`src/rtl/pixel_seq_pkg.sv`:
```
// Shared types and pixel transforms for the pixel operation sequencer.
package pixel_seq_pkg;

   localparam int unsigned PIX_W = 24;

   typedef enum logic [1:0] {
      OpFill   = 2'b00,
      OpInvert = 2'b01,
      OpGray   = 2'b10,
      OpRsvd   = 2'b11
   } op_e;

   typedef enum logic [2:0] {
      StIdle,
      StFill,
      StPrime,
      StStream,
      StDrain,
      StDone
   } state_e;

   function automatic logic [PIX_W-1:0] invert24(input logic [PIX_W-1:0] pix);
      return ~pix;
   endfunction

   // R+G+B never exceeds 765, so the quotient always fits in 8 bits.
   function automatic logic [PIX_W-1:0] gray24(input logic [PIX_W-1:0] pix);
      logic [9:0] sum;
      logic [9:0] quo;
      sum = 10'(pix[23:16]) + 10'(pix[15:8]) + 10'(pix[7:0]);
      quo = sum / 10'd3;
      return {quo[7:0], quo[7:0], quo[7:0]};
   endfunction

endpackage

```
`src/rtl/pixel_op_sequencer_if.sv`:
```
// Command handshake, status and frame-buffer RAM bus of the pixel sequencer.
// master: host/RAM side; slave: the sequencer.
interface pixel_op_sequencer_if
   import pixel_seq_pkg::*;
#(
   parameter int unsigned ADDR_W = 4
);
   logic              cmd_valid;
   logic              cmd_ready;
   logic [1:0]        cmd_op;
   logic [PIX_W-1:0]  cmd_color;
   logic              abort;
   logic              busy;
   logic              done;
   logic              cmd_err;
   logic              rd_en;
   logic [ADDR_W-1:0] rd_addr;
   logic [PIX_W-1:0]  rd_data;
   logic              wr_en;
   logic [ADDR_W-1:0] wr_addr;
   logic [PIX_W-1:0]  wr_data;
   logic [31:0]       checksum;

   modport master (
      output cmd_valid, cmd_op, cmd_color, abort, rd_data,
      input  cmd_ready, busy, done, cmd_err, rd_en, rd_addr, wr_en, wr_addr, wr_data, checksum
   );

   modport slave (
      input  cmd_valid, cmd_op, cmd_color, abort, rd_data,
      output cmd_ready, busy, done, cmd_err, rd_en, rd_addr, wr_en, wr_addr, wr_data, checksum
   );
endinterface

```
`src/rtl/pixel_alu.sv`:
```
// Combinational per-pixel transform applied to streamed read data.
module pixel_alu
   import pixel_seq_pkg::*;
(
   input  op_e              op_i,
   input  logic [PIX_W-1:0] pix_i,
   output logic [PIX_W-1:0] pix_o
);

   // Select the transform for the latched operation.
   always_comb begin
      pix_o = pix_i;
      unique case (op_i)
         OpInvert: pix_o = invert24(pix_i);
         OpGray:   pix_o = gray24(pix_i);
         default:  pix_o = pix_i;
      endcase
   end

endmodule

```
`src/rtl/pixel_op_sequencer.sv`:
```
// Whole-image pixel operation sequencer over an external simple-dual-port RAM.
// Optional running checksum of written pixels: define PIXEL_SEQ_CHECKSUM_EN.
module pixel_op_sequencer
   import pixel_seq_pkg::*;
#(
   parameter int unsigned W      = 4,
   parameter int unsigned H      = 3,
   parameter int unsigned ADDR_W = (W * H > 1) ? $clog2(W * H) : 1
) (
   input  logic                 clk,
   input  logic                 rst_n,
   pixel_op_sequencer_if.slave  bus
);

   localparam int unsigned      N        = W * H;
   localparam logic [ADDR_W-1:0] LastAddr = ADDR_W'(N - 1);

   state_e            state_q, state_d;
   op_e               op_q, op_d;
   logic [PIX_W-1:0]  color_q, color_d;
   logic              err_q, err_d;
   logic [ADDR_W-1:0] addr_q, addr_d;

   logic              rd_en, wr_en;
   logic [ADDR_W-1:0] rd_addr, wr_addr;
   logic [PIX_W-1:0]  wr_data, alu_pix;
   logic              accept;

   pixel_alu u_alu (
      .op_i  (op_q),
      .pix_i (bus.rd_data),
      .pix_o (alu_pix)
   );

   assign accept = (state_q == StIdle) && bus.cmd_valid;

   // Next-state: command latch, address walk and abort handling.
   always_comb begin
      state_d = state_q;
      op_d    = op_q;
      color_d = color_q;
      err_d   = err_q;
      addr_d  = addr_q;
      unique case (state_q)
         StIdle: begin
            if (bus.cmd_valid) begin
               op_d    = op_e'(bus.cmd_op);
               color_d = bus.cmd_color;
               addr_d  = '0;
               err_d   = 1'b0;
               unique case (op_e'(bus.cmd_op))
                  OpFill:           state_d = StFill;
                  OpInvert, OpGray: state_d = StPrime;
                  default: begin
                     err_d   = 1'b1;
                     state_d = StDone;
                  end
               endcase
            end
         end
         StFill: begin
            if (addr_q == LastAddr) state_d = StDone;
            else                    addr_d  = addr_q + ADDR_W'(1);
         end
         StPrime: begin
            if (N == 1) begin
               state_d = StDrain;
            end else begin
               addr_d  = ADDR_W'(1);
               state_d = StStream;
            end
         end
         StStream: begin
            if (addr_q == LastAddr) state_d = StDrain;
            else                    addr_d  = addr_q + ADDR_W'(1);
         end
         StDrain: state_d = StDone;
         StDone:  state_d = StIdle;
         default: state_d = StIdle;
      endcase
      if (state_q != StIdle && bus.abort) state_d = StIdle;
   end

   // State and command registers.
   always_ff @(posedge clk or negedge rst_n) begin
      if (!rst_n) begin
         state_q <= StIdle;
         op_q    <= OpFill;
         color_q <= '0;
         err_q   <= 1'b0;
         addr_q  <= '0;
      end else begin
         state_q <= state_d;
         op_q    <= op_d;
         color_q <= color_d;
         err_q   <= err_d;
         addr_q  <= addr_d;
      end
   end

   // RAM strobes decoded from state; writes trail reads by one address.
   always_comb begin
      rd_en   = 1'b0;
      rd_addr = '0;
      wr_en   = 1'b0;
      wr_addr = '0;
      wr_data = '0;
      unique case (state_q)
         StFill: begin
            wr_en   = 1'b1;
            wr_addr = addr_q;
            wr_data = color_q;
         end
         StPrime: begin
            rd_en   = 1'b1;
            rd_addr = addr_q;
         end
         StStream: begin
            rd_en   = 1'b1;
            rd_addr = addr_q;
            wr_en   = 1'b1;
            wr_addr = addr_q - ADDR_W'(1);
            wr_data = alu_pix;
         end
         StDrain: begin
            wr_en   = 1'b1;
            wr_addr = addr_q;
            wr_data = alu_pix;
         end
         default: ;
      endcase
   end

   assign bus.cmd_ready = (state_q == StIdle);
   assign bus.busy      = (state_q != StIdle);
   assign bus.done      = (state_q == StDone);
   assign bus.cmd_err   = (state_q == StDone) && err_q;
   assign bus.rd_en     = rd_en;
   assign bus.rd_addr   = rd_addr;
   assign bus.wr_en     = wr_en;
   assign bus.wr_addr   = wr_addr;
   assign bus.wr_data   = wr_data;

`ifdef PIXEL_SEQ_CHECKSUM_EN
   logic [31:0] checksum_q, checksum_d;

   // Running sum of written pixels, restarted by each accepted command.
   always_comb begin
      checksum_d = checksum_q;
      if (accept)     checksum_d = '0;
      else if (wr_en) checksum_d = checksum_q + 32'(wr_data);
   end

   // Checksum register.
   always_ff @(posedge clk or negedge rst_n) begin
      if (!rst_n) checksum_q <= '0;
      else        checksum_q <= checksum_d;
   end

   assign bus.checksum = checksum_q;
`else
   assign bus.checksum = '0;
`endif

endmodule

```
`src/flat_wrapper.sv`:
```
// flat-port wrapper written by rule: the top's interface ports become plain ports
module pixel_op_sequencer_flat import pixel_seq_pkg::*;
#(
   parameter int unsigned W      = 4,
   parameter int unsigned H      = 3,
   parameter int unsigned ADDR_W = (W * H > 1) ? $clog2(W * H) : 1
)
  (clk, rst_n, bus_cmd_valid, bus_cmd_op, bus_cmd_color, bus_abort, bus_rd_data, bus_cmd_ready, bus_busy, bus_done, bus_cmd_err, bus_rd_en, bus_rd_addr, bus_wr_en, bus_wr_addr, bus_wr_data, bus_checksum);
  pixel_op_sequencer_if #(.ADDR_W(ADDR_W)) bus_i ();
  input  logic clk;
  input  logic rst_n;
  input wire logic [$bits(bus_i.cmd_valid)-1:0] bus_cmd_valid;
  input wire logic [$bits(bus_i.cmd_op)-1:0] bus_cmd_op;
  input wire logic [$bits(bus_i.cmd_color)-1:0] bus_cmd_color;
  input wire logic [$bits(bus_i.abort)-1:0] bus_abort;
  input wire logic [$bits(bus_i.rd_data)-1:0] bus_rd_data;
  output wire logic [$bits(bus_i.cmd_ready)-1:0] bus_cmd_ready;
  output wire logic [$bits(bus_i.busy)-1:0] bus_busy;
  output wire logic [$bits(bus_i.done)-1:0] bus_done;
  output wire logic [$bits(bus_i.cmd_err)-1:0] bus_cmd_err;
  output wire logic [$bits(bus_i.rd_en)-1:0] bus_rd_en;
  output wire logic [$bits(bus_i.rd_addr)-1:0] bus_rd_addr;
  output wire logic [$bits(bus_i.wr_en)-1:0] bus_wr_en;
  output wire logic [$bits(bus_i.wr_addr)-1:0] bus_wr_addr;
  output wire logic [$bits(bus_i.wr_data)-1:0] bus_wr_data;
  output wire logic [$bits(bus_i.checksum)-1:0] bus_checksum;
  assign bus_i.cmd_valid = bus_cmd_valid;
  assign bus_i.cmd_op = bus_cmd_op;
  assign bus_i.cmd_color = bus_cmd_color;
  assign bus_i.abort = bus_abort;
  assign bus_i.rd_data = bus_rd_data;
  assign bus_cmd_ready = bus_i.cmd_ready;
  assign bus_busy = bus_i.busy;
  assign bus_done = bus_i.done;
  assign bus_cmd_err = bus_i.cmd_err;
  assign bus_rd_en = bus_i.rd_en;
  assign bus_rd_addr = bus_i.rd_addr;
  assign bus_wr_en = bus_i.wr_en;
  assign bus_wr_addr = bus_i.wr_addr;
  assign bus_wr_data = bus_i.wr_data;
  assign bus_checksum = bus_i.checksum;
  pixel_op_sequencer #(.W(W), .H(H), .ADDR_W(ADDR_W)) u_core (.clk(clk), .rst_n(rst_n), .bus(bus_i));
endmodule
```
`config.mk`:
```
export PLATFORM = ihp-sg13g2
export DESIGN_NAME = pixel_op_sequencer_flat
export DESIGN_NICKNAME = d
export VERILOG_FILES = /design/src/rtl/pixel_seq_pkg.sv /design/src/rtl/pixel_op_sequencer_if.sv /design/src/rtl/pixel_alu.sv /design/src/rtl/pixel_op_sequencer.sv /design/src/flat_wrapper.sv
export SDC_FILE = /design/constraint.sdc
export NUM_CORES = 1
export LEC_CHECK = 0
export ABC_AREA = 0
export BUFFER_PORTS_ARGS = -buffer_cell sg13g2_buf_4
export CAP_MARGIN = 20
export CORE_ASPECT_RATIO = 2
export CORE_MARGIN = 24
export CORE_UTILIZATION = 55
export CTS_CLUSTER_DIAMETER = 40
export CTS_CLUSTER_SIZE = 5
export DETAILED_ROUTE_END_ITERATION = 10
export GPL_TIMING_DRIVEN = 0
export HOLD_SLACK_MARGIN = 0.03
export PLACE_DENSITY_LB_ADDON = 0.05
export SLEW_MARGIN = 10
export SYNTH_ARGS = -nofsm -noshare
export SYNTH_HDL_FRONTEND = slang
export SYNTH_SLANG_ARGS = --single-unit
```
`constraint.sdc`:
```
create_clock -name clk -period 2.5 [get_ports clk]
set_input_delay 0 -clock clk [delete_from_list [all_inputs] [get_ports clk]]
set_output_delay 0 -clock clk [all_outputs]
set_load 0.05 [all_outputs]
```
-- Word-level counts from Yosys, hierarchy flattened
Cells that the tools add are included.
Widths: inputs -> output; s select.
- reduce and logical (&&, ||, !) cells: 16
- add/subtract/negate cells: 4
- div/mod/pow operators: 1
- equal/unequal tests: 15
- bitwise logic cells: 1
- multiplexer cells: 16
- operator list (cell ; count):
    $pmux 24 s2 ; 2
    $not 24->24 ; 1
    $pmux 3 s5 ; 1
    $mux 3 ; 4
    $mux 4 ; 3
    $pmux 4 s3 ; 1
    $add 9x8->10 ; 1
    $div 10x2->10 const B ; 1
    $reduce_or 2->1 ; 5
    $add 8x8->9 ; 1
    $pmux 4 s2 ; 1
    $eq 3x2->1 const B ; 2
    $eq 3x3->1 const B ; 2
    $ne 3x1->1 const B ; 2
    $pmux 3 s2 ; 1
    $reduce_and 3->1 ; 2
    $reduce_bool 3->1 ; 2
    $reduce_or 3->1 ; 2
    $add 4x1->4 const B ; 1
    $eq 2x1->1 const B ; 2
    $eq 2x2->1 const B ; 2
    $eq 4x4->1 const B ; 1
    $ne 2x2->1 const B ; 2
    $sub 4x1->4 const B ; 1
    other kinds (7) ; 10
- logic and storage cells: 58
- output and inout port bits: 70
- bits in registers: 34
- input port bits: 54

-- Longest topological paths before layout
Gate-level depths: netlist of the first run.
- word-level depth: 6
- depth in mapped cells: 17
- gate-level depth less buffers: 13

-- By module
A second synthesis of the first run with hierarchy kept.
- cells, all modules: 726
- area, all modules: 8951.6 sq um
- by module, submodules not included (module ; cells an instance ; seq. area each (sq um) ; instances ; area an instance (sq um)):
    pixel_alu ; 490 ; 0.0 ; 1 ; 5001.8
    pixel_op_sequencer ; 236 ; 1665.6 ; 1 ; 3949.8

-- Least setup slack after synthesis of the first run
OpenSTA, ideal clock, no wires.
- path type: in2out
- start point: in bus_rd_data[10]
- end point: out bus_wr_data[1]
- path buffers: 3
- data arrival time: 2157 ps
- data required time: 2500 ps
- path slack: 343 ps
- stages: 16
- path through: xnor2_1 -> xor2_1 -> a221oi_1 -> nor3_1 -> or3_1 -> buf_2 -> o21ai_1 -> buf_2 -> a221oi_1 -> a221oi_1 -> nor3_2 -> buf_4 -> nand3b_1 -> nand3_1 -> a21oi_1 -> o21ai_1
- word-level cells in the longest chain between the ends: 5
- RTL lines (what ; RTL line ; text):
    start: declaration ; flat_wrapper.sv:16 ; input wire logic [$bits(bus_i.rd_data)-1:0] bus_rd_data;
    $add 8x8->9 ; pixel_seq_pkg.sv:30 ; sum = 10'(pix[23:16]) + 10'(pix[15:8]) + 10'(pix[7:0]);
    $add 9x8->10 ; pixel_seq_pkg.sv:30 ;
    $div 10x2->10 ; pixel_seq_pkg.sv:31 ; quo = sum / 10'd3;
    $pmux 24 s2 ; pixel_alu.sv:13 ; unique case (op_i)
    $pmux 24 s2 ; pixel_op_sequencer.sv:108 ; unique case (state_q)
    end: declaration ; flat_wrapper.sv:25 ; output wire logic [$bits(bus_i.wr_data)-1:0] bus_wr_data;
Every way passes these cells.

-- Worst setup path in the final report of the first run
- start point: in bus_rd_data[10]
- end point: out bus_wr_data[16]
Same word-level chain as after synthesis.

==> impl_metrics.tcl, run 1 <==
set metrics [dict create \
    route.detailed.drc 0 \
    maxSlewViolCount 0 \
    rows 45 \
    antennaDiodeCount 0 \
    dp.cells 852 \
    io_buffers 85 \
    yosysSeqAreaShare_pct 20.3 \
    n_fill_cell 647 \
    coreArea_sq_mm 0.0146 \
    n_tap_cell 0 \
    ios 124 \
    nets 998 \
    fin_cells 948 \
    syn_area_per_cell_sq_um 11.8 \
    grt_usage_pct 11.7 \
    num_vias 6376 \
    setup_viol 2 \
    yosys_warnings 1 \
    areaGrowthSynthToFinish_pct 39.6 \
    routed_wl_um 26600 \
    worstPathRequired_ps 2500 \
    yosysUniqueCellTypes 33 \
    fp.dieW_um 134 \
    min_period_ps 2510 \
    grt_pass1_vias 5554 \
    drtAntennaViolNets 0 \
    fp.dieH_um 221 \
    rsz0062_at_grt "yes" \
    gp_congestion 0.561 \
    dp.final_hpwl_um 20900 \
    worst-r2r-setup-slack_ps 500 \
    htreeDepth 3 \
    path_class "in2out" \
    finalHoldViolCount 0 \
    syn_inst 693 \
    overflow 0 \
    slew_headroom_pct 85.8 \
    max_freq_mhz 399 \
    endpoint_kind "output port" \
    cp.arrival_ps 2510 \
    path_max_fanout 5 \
    ir_worst_vdd_v 0.00651 \
    skew_ps 2.71 \
    cellPowerDensity_mw_per_mm2 428 \
    clk_path_buf_depth 2 \
    maxCapViolations 0 \
    initialDrtViolationCount 596 \
    clk_latency_ps 170 \
    leakagePower_nw 291 \
    initial_utilization_pct 56.1 \
    tns_ps -8.47 \
    worst_slack_ps -8.29 \
    cts_buffers 9 \
    period_share_pct 100 \
    clk_pin_slew_worst_paths_ps 30 \
    via_per_inst 6.73 \
    avgRoutedWirePerCell_um 28.1 \
    cts_tree "built" \
    tightest_slew_ps 357 \
    cts_root_buf "buf_8" \
    violations "negative setup slack" \
    grt_pass1_wl_um 38600 \
    ys_ff_latch 34 \
    cts_sinks 34 \
    fanout_violations 0 \
    grt_max_degree 9 \
    min_path_type "in2reg" \
    outcome "finished with violations" \
    antenna_found_initial 0 \
    first_pass_iters 5 \
    finalPower_mw 4.91 \
    drive_gt1_share_pct 16.6 \
    synth_area_sq_mm 0.00820 \
    startpoint_type "primary input" \
    fp.dieArea_sq_mm 0.0297 \
]
## worst paths after layout
kind	cells after the start	start	to
setup reg to reg	11	u_core.state_q[1]$_DFFE_PN0P_	u_core.color_q[8]$_DFFE_PN0P_
hold reg to reg	1	u_core.color_q[17]$_DFFE_PN0P_	u_core.color_q[17]$_DFFE_PN0P_
setup / recovery	21	bus_rd_data[10]	bus_wr_data[16]
hold / removal	2	bus_cmd_op[1]	u_core.op_q[1]$_DFFE_PN0P_
max in group asynchronous	4	rst_n	u_core.color_q[6]$_DFFE_PN0P_
min in group asynchronous	2	rst_n	u_core.color_q[9]$_DFFE_PN0P_
## metal layers
metal / track usage, % / wire, um
Metal3: 13.9 / 9230
Metal5: 0 / 18
Metal4: 2.87 / 4040
Metal2: 32.5 / 13300
## power by group
group	total (mW)	internal [mW]	switching, mW
clock network	0.425	0.271	0.154
logic	3.31	1.32	1.99
registers	1.17	1.08	0.0856
total	4.91	2.68	2.23
## kinds of logic after synthesis
family | Yosys count | synth area share [%]
AO/OA/AOI/OAI | 198 | 24.7
AND/OR/NAND/NOR | 253 | 27.1
buffers and inverters | 114 | 9.62
multiplexers | 38 | 8.40
XOR/XNOR | 55 | 9.73
other | 1 | 0.0885
flip-flops | 34 | 20.3
## state kept, by name (all words and copies together) (netlist names)
| name | cells |
|---|---|
| u_core.addr_q | 4 |
| u_core.op_q | 2 |
| u_core.state_q | 3 |
| u_core.err_q | 1 |
| u_core.color_q | 24 |
## cells in the mapped netlist
library cell	instances	area, sq um
mux2_1	38	689
a21oi_1	50	454
and3_2	1	12.7
dfrbpq_1	34	1670
nor2_2	2	21.8
nor3_2	2	32.7
buf_4	1	14.5
and2_1	20	181
nand3b_1	5	63.5
nor2b_1	6	54.4
or2_1	6	54.4
and3_1	4	50.8
nor4_1	9	98.0
nand4_1	3	32.7
buf_2	5	45.4
o21ai_1	80	726
a221oi_1	19	276
nand2_2	1	10.9
nor2_1	40	290
tielo	1	7.26
nand2b_1	14	127
xnor2_1	37	537
or3_1	3	38.1
and4_1	4	58.1
a21o_1	22	279
buf_1	78	566
or4_1	3	43.5
xor2_1	18	261
nor3_1	23	209
nand2_1	68	494
a22oi_1	27	293
nand3_1	39	354
inv_1	30	163
## placed cells by master, fill, tap and decap left out, types with 20 or more instances in the layout
master	Yosys	final
buf_8	0	22
xnor2_1	37	37
nand2_1	68	57
dlygate4sd3_1	0	26
a22oi_1	27	27
nand3_1	39	39
o21ai_1	80	80
mux2_1	38	38
a21oi_1	50	40
nor3_1	23	20
a21o_1	22	21
tielo	1	32
dfrbpq_1	34	34
nor2_1	40	38
inv_1	30	35
buf_1	78	159
buf_4	1	76
## worst max-delay path: stages
cell and delay [ps]:
buf_16 60, xnor2_1 120, xor2_1 140, a221oi_1 180, buf_2 130, nor3_2 50, or3_1 200, buf_8 100
buf_1 110, nor3_1 240, o21ai_1 190, a21oi_1 140, nor3_2 80, buf_4 90, buf_1 60, nand3b_1 130
a221oi_1 170, o21ai_1 70, buf_2 110, nand2_2 60, buf_8 90
## area by class of cell
class	count	area (sq um)	area share, %
flip-flops and latches	34	1670	14.5
clock buffers	9	212	1.85
inverters	30	165	1.44
clock inverters	6	32.7	0.285
repair buffers	211	2620	22.9
tie cells	32	232	2.03
multi-input cells	544	5910	51.6
plain buffers	82	611	5.34
## metrics by stage
stage          utilization (%)  area (sq um)  hold slack (ps)  setup WS, ps
6_report                  78.3         11500             42.4         -8.29
5_1_grt                   78.3         11500             34.2          -132
4_1_cts                   74.3         10900             30.4         0.510
3_5_place_dp              68.3          9980              177          -323
3_3_place_gp              66.1          9660              180          -146
2_1_floorplan                -          8430             81.5           343
## timing repair
item,4_1_cts,5_1_grt
setup endpoints to repair,18,18
pin swaps,15,38
gates cloned,0,0
gates resized for setup,15,49
endpoints found under the hold margin,24,2
hold buffers,24,2
setup buffers,24,34
Power figures use the tool's default switching activity.
==> run 2, diff against run 1 <==
--- a/config.mk
+++ b/config.mk
@@ -20,4 +20,5 @@
 export SLEW_MARGIN = 10
 export SYNTH_ARGS = -nofsm -noshare
 export SYNTH_HDL_FRONTEND = slang
+export SYNTH_HIERARCHICAL = 1
 export SYNTH_SLANG_ARGS = --single-unit
==> impl_metrics.tcl, run 2 <==
set metrics [dict create \
    outcome "finished with violations" \
    violations "negative setup slack" \
    finalHoldViolCount 0 \
    fp.dieH_um 228 \
    n_tap_cell 0 \
    rows 47 \
    maxCapViolations 0 \
    routed_wl_um 27800 \
    cts_sinks 34 \
    drtAntennaViolNets 0 \
    maxSlewViolCount 0 \
    yosys_warnings 5 \
    worst-r2r-setup-slack_ps 880 \
    synth_top_area_share_pct 18.6 \
    max_freq_mhz 355 \
    worstPathRequired_ps 2500 \
    final_common_cell "buf_1" \
    initial_utilization_pct 56.1 \
    setup_viol 15 \
    period_share_pct 113 \
    synthTopCellsByArea "dfrbpq_1 19%, mux2_1 7.5%, o21ai_1 7.2%" \
    worst_slack_ps -318 \
    ys_ff_latch 34 \
    grt_pass1_vias 5734 \
    gp_congestion 0.537 \
    via_per_inst 6.60 \
    min_period_ps 2820 \
    clk_pin_slew_worst_paths_ps 30 \
    cellPowerDensity_mw_per_mm2 440 \
    fp.dieArea_sq_mm 0.0316 \
    synth_area_sq_mm 0.00895 \
    final_cell_mix "139 x buf_1, 75 x buf_4, 71 x o21ai_1" \
    first_pass_iters 5 \
    grt_usage_pct 11.8 \
    n_fill_cell 695 \
    slew_headroom_pct 84.0 \
    synth-main-ff-cell "dfrbpq_1" \
    fanout_violations 0 \
    largest_reg_flops 24 \
    ys_top_cells_by_count "71 x buf_1, 71 x o21ai_1, 49 x nand3_1, 49 x nor2_1, 45 x nand2_1" \
    syn_inst 726 \
    coreArea_sq_mm 0.0159 \
    antenna_found_initial 0 \
    min_path_type "in2reg" \
    overflow 0 \
    rsz0062_at_grt "yes" \
    yosysUniqueCellTypes 39 \
    areaGrowthSynthToFinish_pct 37.8 \
    grt_pass1_wl_um 41500 \
    syn_area_per_cell_sq_um 12.3 \
    skew_ps 2.48 \
    drive_gt1_share_pct 18.6 \
    fp.dieW_um 138 \
    path_class "in2out" \
    tightest_slew_ps 401 \
    clk_latency_ps 170 \
    dp.final_hpwl_um 21000 \
    ir_worst_vdd_v 0.00671 \
    nets 1028 \
    grt_max_degree 9 \
    route.detailed.drc 0 \
    dpl_worst_slack_ps -944 \
    startpoint_type "primary input" \
    clk_path_buf_depth 2 \
    antennaDiodeCount 0 \
    top_register "u_core/color_q" \
    postLayoutCoreUtil_pct 77.3 \
    cts_buffers 9 \
    yosysSeqAreaShare_pct 18.6 \
    cts_root_buf "buf_8" \
    reg.largest.list "u_core/color_q: 24 flops, u_core/addr_q: 4 flops, u_core/state_q: 3 flops" \
    synth_top_area_cell "dfrbpq_1" \
    initialDrtViolationCount 680 \
    avgRoutedWirePerCell_um 28.4 \
    cts_tree "built" \
    path_max_fanout 5 \
    cp.arrival_ps 2820 \
    htreeDepth 3 \
    io_buffers 79 \
    endpoint_kind "output port" \
    ios 124 \
    num_vias 6456 \
    leakagePower_nw 340 \
]
[run 2: cell types whose count changed after synthesis, sizes merged, moves of 10 or more]
cell   change
buf       +10
nand2     -21
a22oi     -10
nor2      +10
a21o      +22
and2      +21
inv       -11
nand3     +10
[run 2: final cells by class]
cell class	instances	area (sq um)	area share [%]
plain buffers	90	1080	8.74
clock buffers	9	212	1.72
clock inverters	6	32.7	0.265
inverters	19	103	0.838
multi-input cells	578	6320	51.3
flip-flops and latches	34	1670	13.5
tie cells	32	232	1.88
repair buffers	210	2690	21.8
[run 2: final timing paths]
check,startpoint,to,cells after the start
max,bus_rd_data[8],bus_wr_data[8],22
min,bus_cmd_color[20],u_core/color_q[20]$_DFFE_PN0P_,2
max reg2reg,u_core/state_q[0]$_DFFE_PN0P_,u_core/color_q[20]$_DFFE_PN0P_,7
min reg2reg,u_core/color_q[22]$_DFFE_PN0P_,u_core/color_q[22]$_DFFE_PN0P_,1
max in group asynchronous,rst_n,u_core/color_q[8]$_DFFE_PN0P_,3
min in group asynchronous,rst_n,u_core/color_q[5]$_DFFE_PN0P_,2
[run 2: logic make-up after synthesis]
logic type             Yosys count  share of synthesized area (%)
other                            1                         0.0811
buffers and inverters          113                           12.3
AO/OA/AOI/OAI                  190                           22.4
multiplexers                    37                           7.50
flip-flops                      34                           18.6
XOR/XNOR                        60                           9.73
AND/OR/NAND/NOR                291                           29.3
[run 2: what timing repair did]
item | 4_1_cts | 5_1_grt
pin swaps | 49 | 32
setup buffers | 46 | 18
resized for setup | 60 | 24
hold buffers | 24 | 1
endpoints found under the hold margin | 24 | 1
endpoints found under the setup margin | 24 | 17
[run 2: per-layer routing]
layer / wire, um / global-route usage [%]
Metal2: 14800 / 35.8
Metal4: 3940 / 2.05
Metal3: 9070 / 12.6
Metal5: 8 / 0
[run 2: report_power, final]
group | internal [mW] | switching (mW)
Combinational | 1.67 | 2.14
Sequential | 1.08 | 0.107
Clock | 0.271 | 0.157
Total | 3.02 | 2.40
[run 2: critical path: stages]
cell and delay, ps:
buf_8 60, o21ai_1 190, a21oi_2 140, o21ai_1 80, buf_2 140, nand4_1 150, buf_4 140, buf_1 80
a22oi_1 100, nand3b_1 170, a21oi_1 110, a221oi_1 280, or3_1 180, buf_8 80, nand2_2 50, buf_2 90
a221oi_1 190, nor4_2 100, buf_2 90, o21ai_1 130, a21o_1 160, buf_8 100
[run 2: stage by stage]
step	std cells	total power [mW]	TNS, ps	cell area (sq um)	hold WS [ps]
finish	978	5.43	-3440	12300	64.3
global route	978	5.73	-5880	12300	52.5
CTS	962	5.24	-1150	12000	33.1
detailed placement	881	4.56	-12790	10700	195
global placement	836	4.38	-7900	10300	194
floorplan	757	3.55	0	9180	97.0
==> run 3, diff against run 2 <==
--- a/config.mk
+++ b/config.mk
@@ -11,6 +11,7 @@
 export CORE_ASPECT_RATIO = 2
 export CORE_MARGIN = 24
 export CORE_UTILIZATION = 55
+export CTS_BUF_LIST = sg13g2_buf_8 sg13g2_buf_16
 export CTS_CLUSTER_DIAMETER = 40
 export CTS_CLUSTER_SIZE = 5
 export DETAILED_ROUTE_END_ITERATION = 10
==> constraint.sdc (replaced) <==
create_clock -name clk -period 3.5 [get_ports clk]
set_input_delay 0 -clock clk [delete_from_list [all_inputs] [get_ports clk]]
set_output_delay 0 -clock clk [all_outputs]
set_load 0.05 [all_outputs]
==> impl_metrics.tcl, run 3 (same netlist as run 2, synthesis figures left out) <==
set metrics [dict create \
    wl_metal4_um 3000 \
    first_pass_iters 5 \
    route.detailed.drc 0 \
    wl_metal2_um 14300 \
    skew_ps 2.58 \
    clk_latency_ps 170 \
    period_share_pct 92.2 \
    fp.dieH_um 228 \
    drive_gt1_share_pct 13.9 \
    rsz0062_at_grt "no" \
    worst_slack_ps 272 \
    cts_tree "built" \
    fp.dieW_um 138 \
    ios 124 \
    initial_utilization_pct 56.1 \
    metal3WireLength_um 8620 \
    grt_usage_pct 11.2 \
    dp.cells 881 \
    endpoint_kind "output port" \
    reg.largest.list "u_core/color_q: 24 flops, u_core/addr_q: 4 flops, u_core/state_q: 3 flops" \
    fin_cells 927 \
    nets 977 \
    cp.arrival_ps 3230 \
    gp_congestion 0.537 \
    coreArea_sq_mm 0.0159 \
    gr-usage-metal4_pct 1.07 \
    grt-busiest-layer "Metal2" \
    num_vias 6112 \
    slew_headroom_pct 84.8 \
    clk_path_buf_depth 2 \
    setup_viol 0 \
    grt_max_degree 9 \
    reg2reg_depth 7 \
    worstPathRequired_ps 3500 \
    grt_pass1_vias 5418 \
    min_path_type "in2reg" \
    maxCapViolations 0 \
    cts_buffers 9 \
    path_class "in2out" \
    outcome "complete, no violations" \
    tightest_slew_ps 380 \
    cellPowerDensity_mw_per_mm2 322 \
    clk_pin_slew_worst_paths_ps 30 \
    tns_ps 0 \
    io_buffers 79 \
    path_max_fanout 8 \
    regArea_sq_mm 0.00167 \
    n_tap_cell 0 \
    startpoint_type "primary input" \
    largest_reg_flops 24 \
    antenna_found_initial 0 \
    dpl_worst_slack_ps 56.4 \
    antennaDiodeCount 0 \
    initialDrtViolationCount 691 \
    use_metal3_pct 12.1 \
    avgRoutedWirePerCell_um 28.0 \
    fp.dieArea_sq_mm 0.0316 \
    via_per_inst 6.59 \
    top_register "u_core/color_q" \
    finalHoldViolCount 0 \
    max_freq_mhz 310 \
    areaGrowthSynthToFinish_pct 26.9 \
    drtAntennaViolNets 0 \
    maxSlewViolCount 0 \
    grt_pass1_wl_um 39500 \
    cts_sinks 34 \
    routed_wl_um 25900 \
    fanout_violations 0 \
    overflow 0 \
    cts_root_buf "buf_8" \
    n_fill_cell 795 \
    gr-usage-metal2_pct 34.7 \
    htreeDepth 3 \
    leakagePower_nw 370 \
    final_cell_mix "119 x buf_1, 83 x buf_4, 71 x o21ai_1" \
    final_common_cell "buf_1" \
    dp.final_hpwl_um 21000 \
    multi_input_comb_area_sq_mm 0.00617 \
    min_period_ps 3230 \
    ir_worst_vdd_v 0.00437 \
    rows 47 \
    hold_path_depth 2 \
]
[run 3: cell count changes in the layout (fill, tap and decap cells not counted), moves of 8 or more]
cell	delta
buf_4	+8
nor4_1	+8
buf_2	-16
buf_1	-20
nor4_2	-8
buf_8	-18
[run 3: timing repair]
action / CTS / global route
setup buffers: 0 / 6
resized for setup: 0 / 1
hold endpoints to repair: 24 / 1
endpoints found under the setup margin: 0 / 12
hold buffers: 24 / 1
[run 3: layer usage]
metal | share of wire, % | up-vias
Metal1 | - | 2901
Metal2 | 55 | 2776
Metal3 | 33 | 429
Metal4 | 12 | 6
Metal5 | 0.054 | -
[run 3: worst paths after layout]
kind	slack (ps)	endpoint	startpoint
max in group asynchronous	3000	u_core/color_q[15]$_DFFE_PN0P_	rst_n
max	270	bus_wr_data[16]	bus_rd_data[17]
max reg2reg	1890	u_core/color_q[20]$_DFFE_PN0P_	u_core/state_q[0]$_DFFE_PN0P_
min in group asynchronous	200	u_core/color_q[5]$_DFFE_PN0P_	rst_n
min reg2reg	300	u_core/err_q$_DFFE_PN0P_	u_core/err_q$_DFFE_PN0P_
min	70	u_core/color_q[20]$_DFFE_PN0P_	bus_cmd_color[20]
[run 3: stage by stage]
| step | util, % | power (mW) | area [sq um] | hold WS [ps] |
|---|---|---|---|---|
| 6_report | 71.2 | 3.65 | 11400 | 71.7 |
| 5_1_grt | 71.2 | 3.86 | 11400 | 55.3 |
| 4_1_cts | 70.8 | 3.59 | 11300 | 33.1 |
| 3_5_place_dp | 66.8 | 3.26 | 10700 | 195 |
| 3_3_place_gp | 64.7 | 3.13 | 10300 | 194 |
| 2_1_floorplan | - | 2.54 | 9180 | 97.0 |
[run 3: cell type report]
cell class / instances / area share [%]
Clock buffer: 9 / 1.87
Clock inverter: 6 / 0.288
Tie cell: 32 / 2.04
Multi-Input combinational cell: 578 / 54.4
Inverter: 19 / 0.911
Sequential cell: 34 / 14.7
Timing Repair Buffer: 155 / 17.0
Buffer: 94 / 8.82
[run 3: power by group]
| group | internal (mW) | switching (mW) | total [mW] |
|---|---|---|---|
| combinational | 1.03 | 1.46 | 2.50 |
| clock | 0.194 | 0.114 | 0.308 |
| sequential | 0.773 | 0.0762 | 0.849 |
[run 3: critical path: stages]
cell and delay, ps:
buf_4 70, buf_1 100, buf_2 140, nor4_1 70, nor4_1 180, nand3_1 140, buf_4 120, and4_1 80
buf_1 120, o21ai_1 140, nand3_1 110, buf_4 120, buf_4 90, buf_1 140, nor3_1 130, a21o_1 190
or3_1 130, buf_8 80, buf_1 160, o21ai_1 110, a221oi_1 160, o21ai_1 170, o21ai_1 170, a21o_1 170
buf_4 140
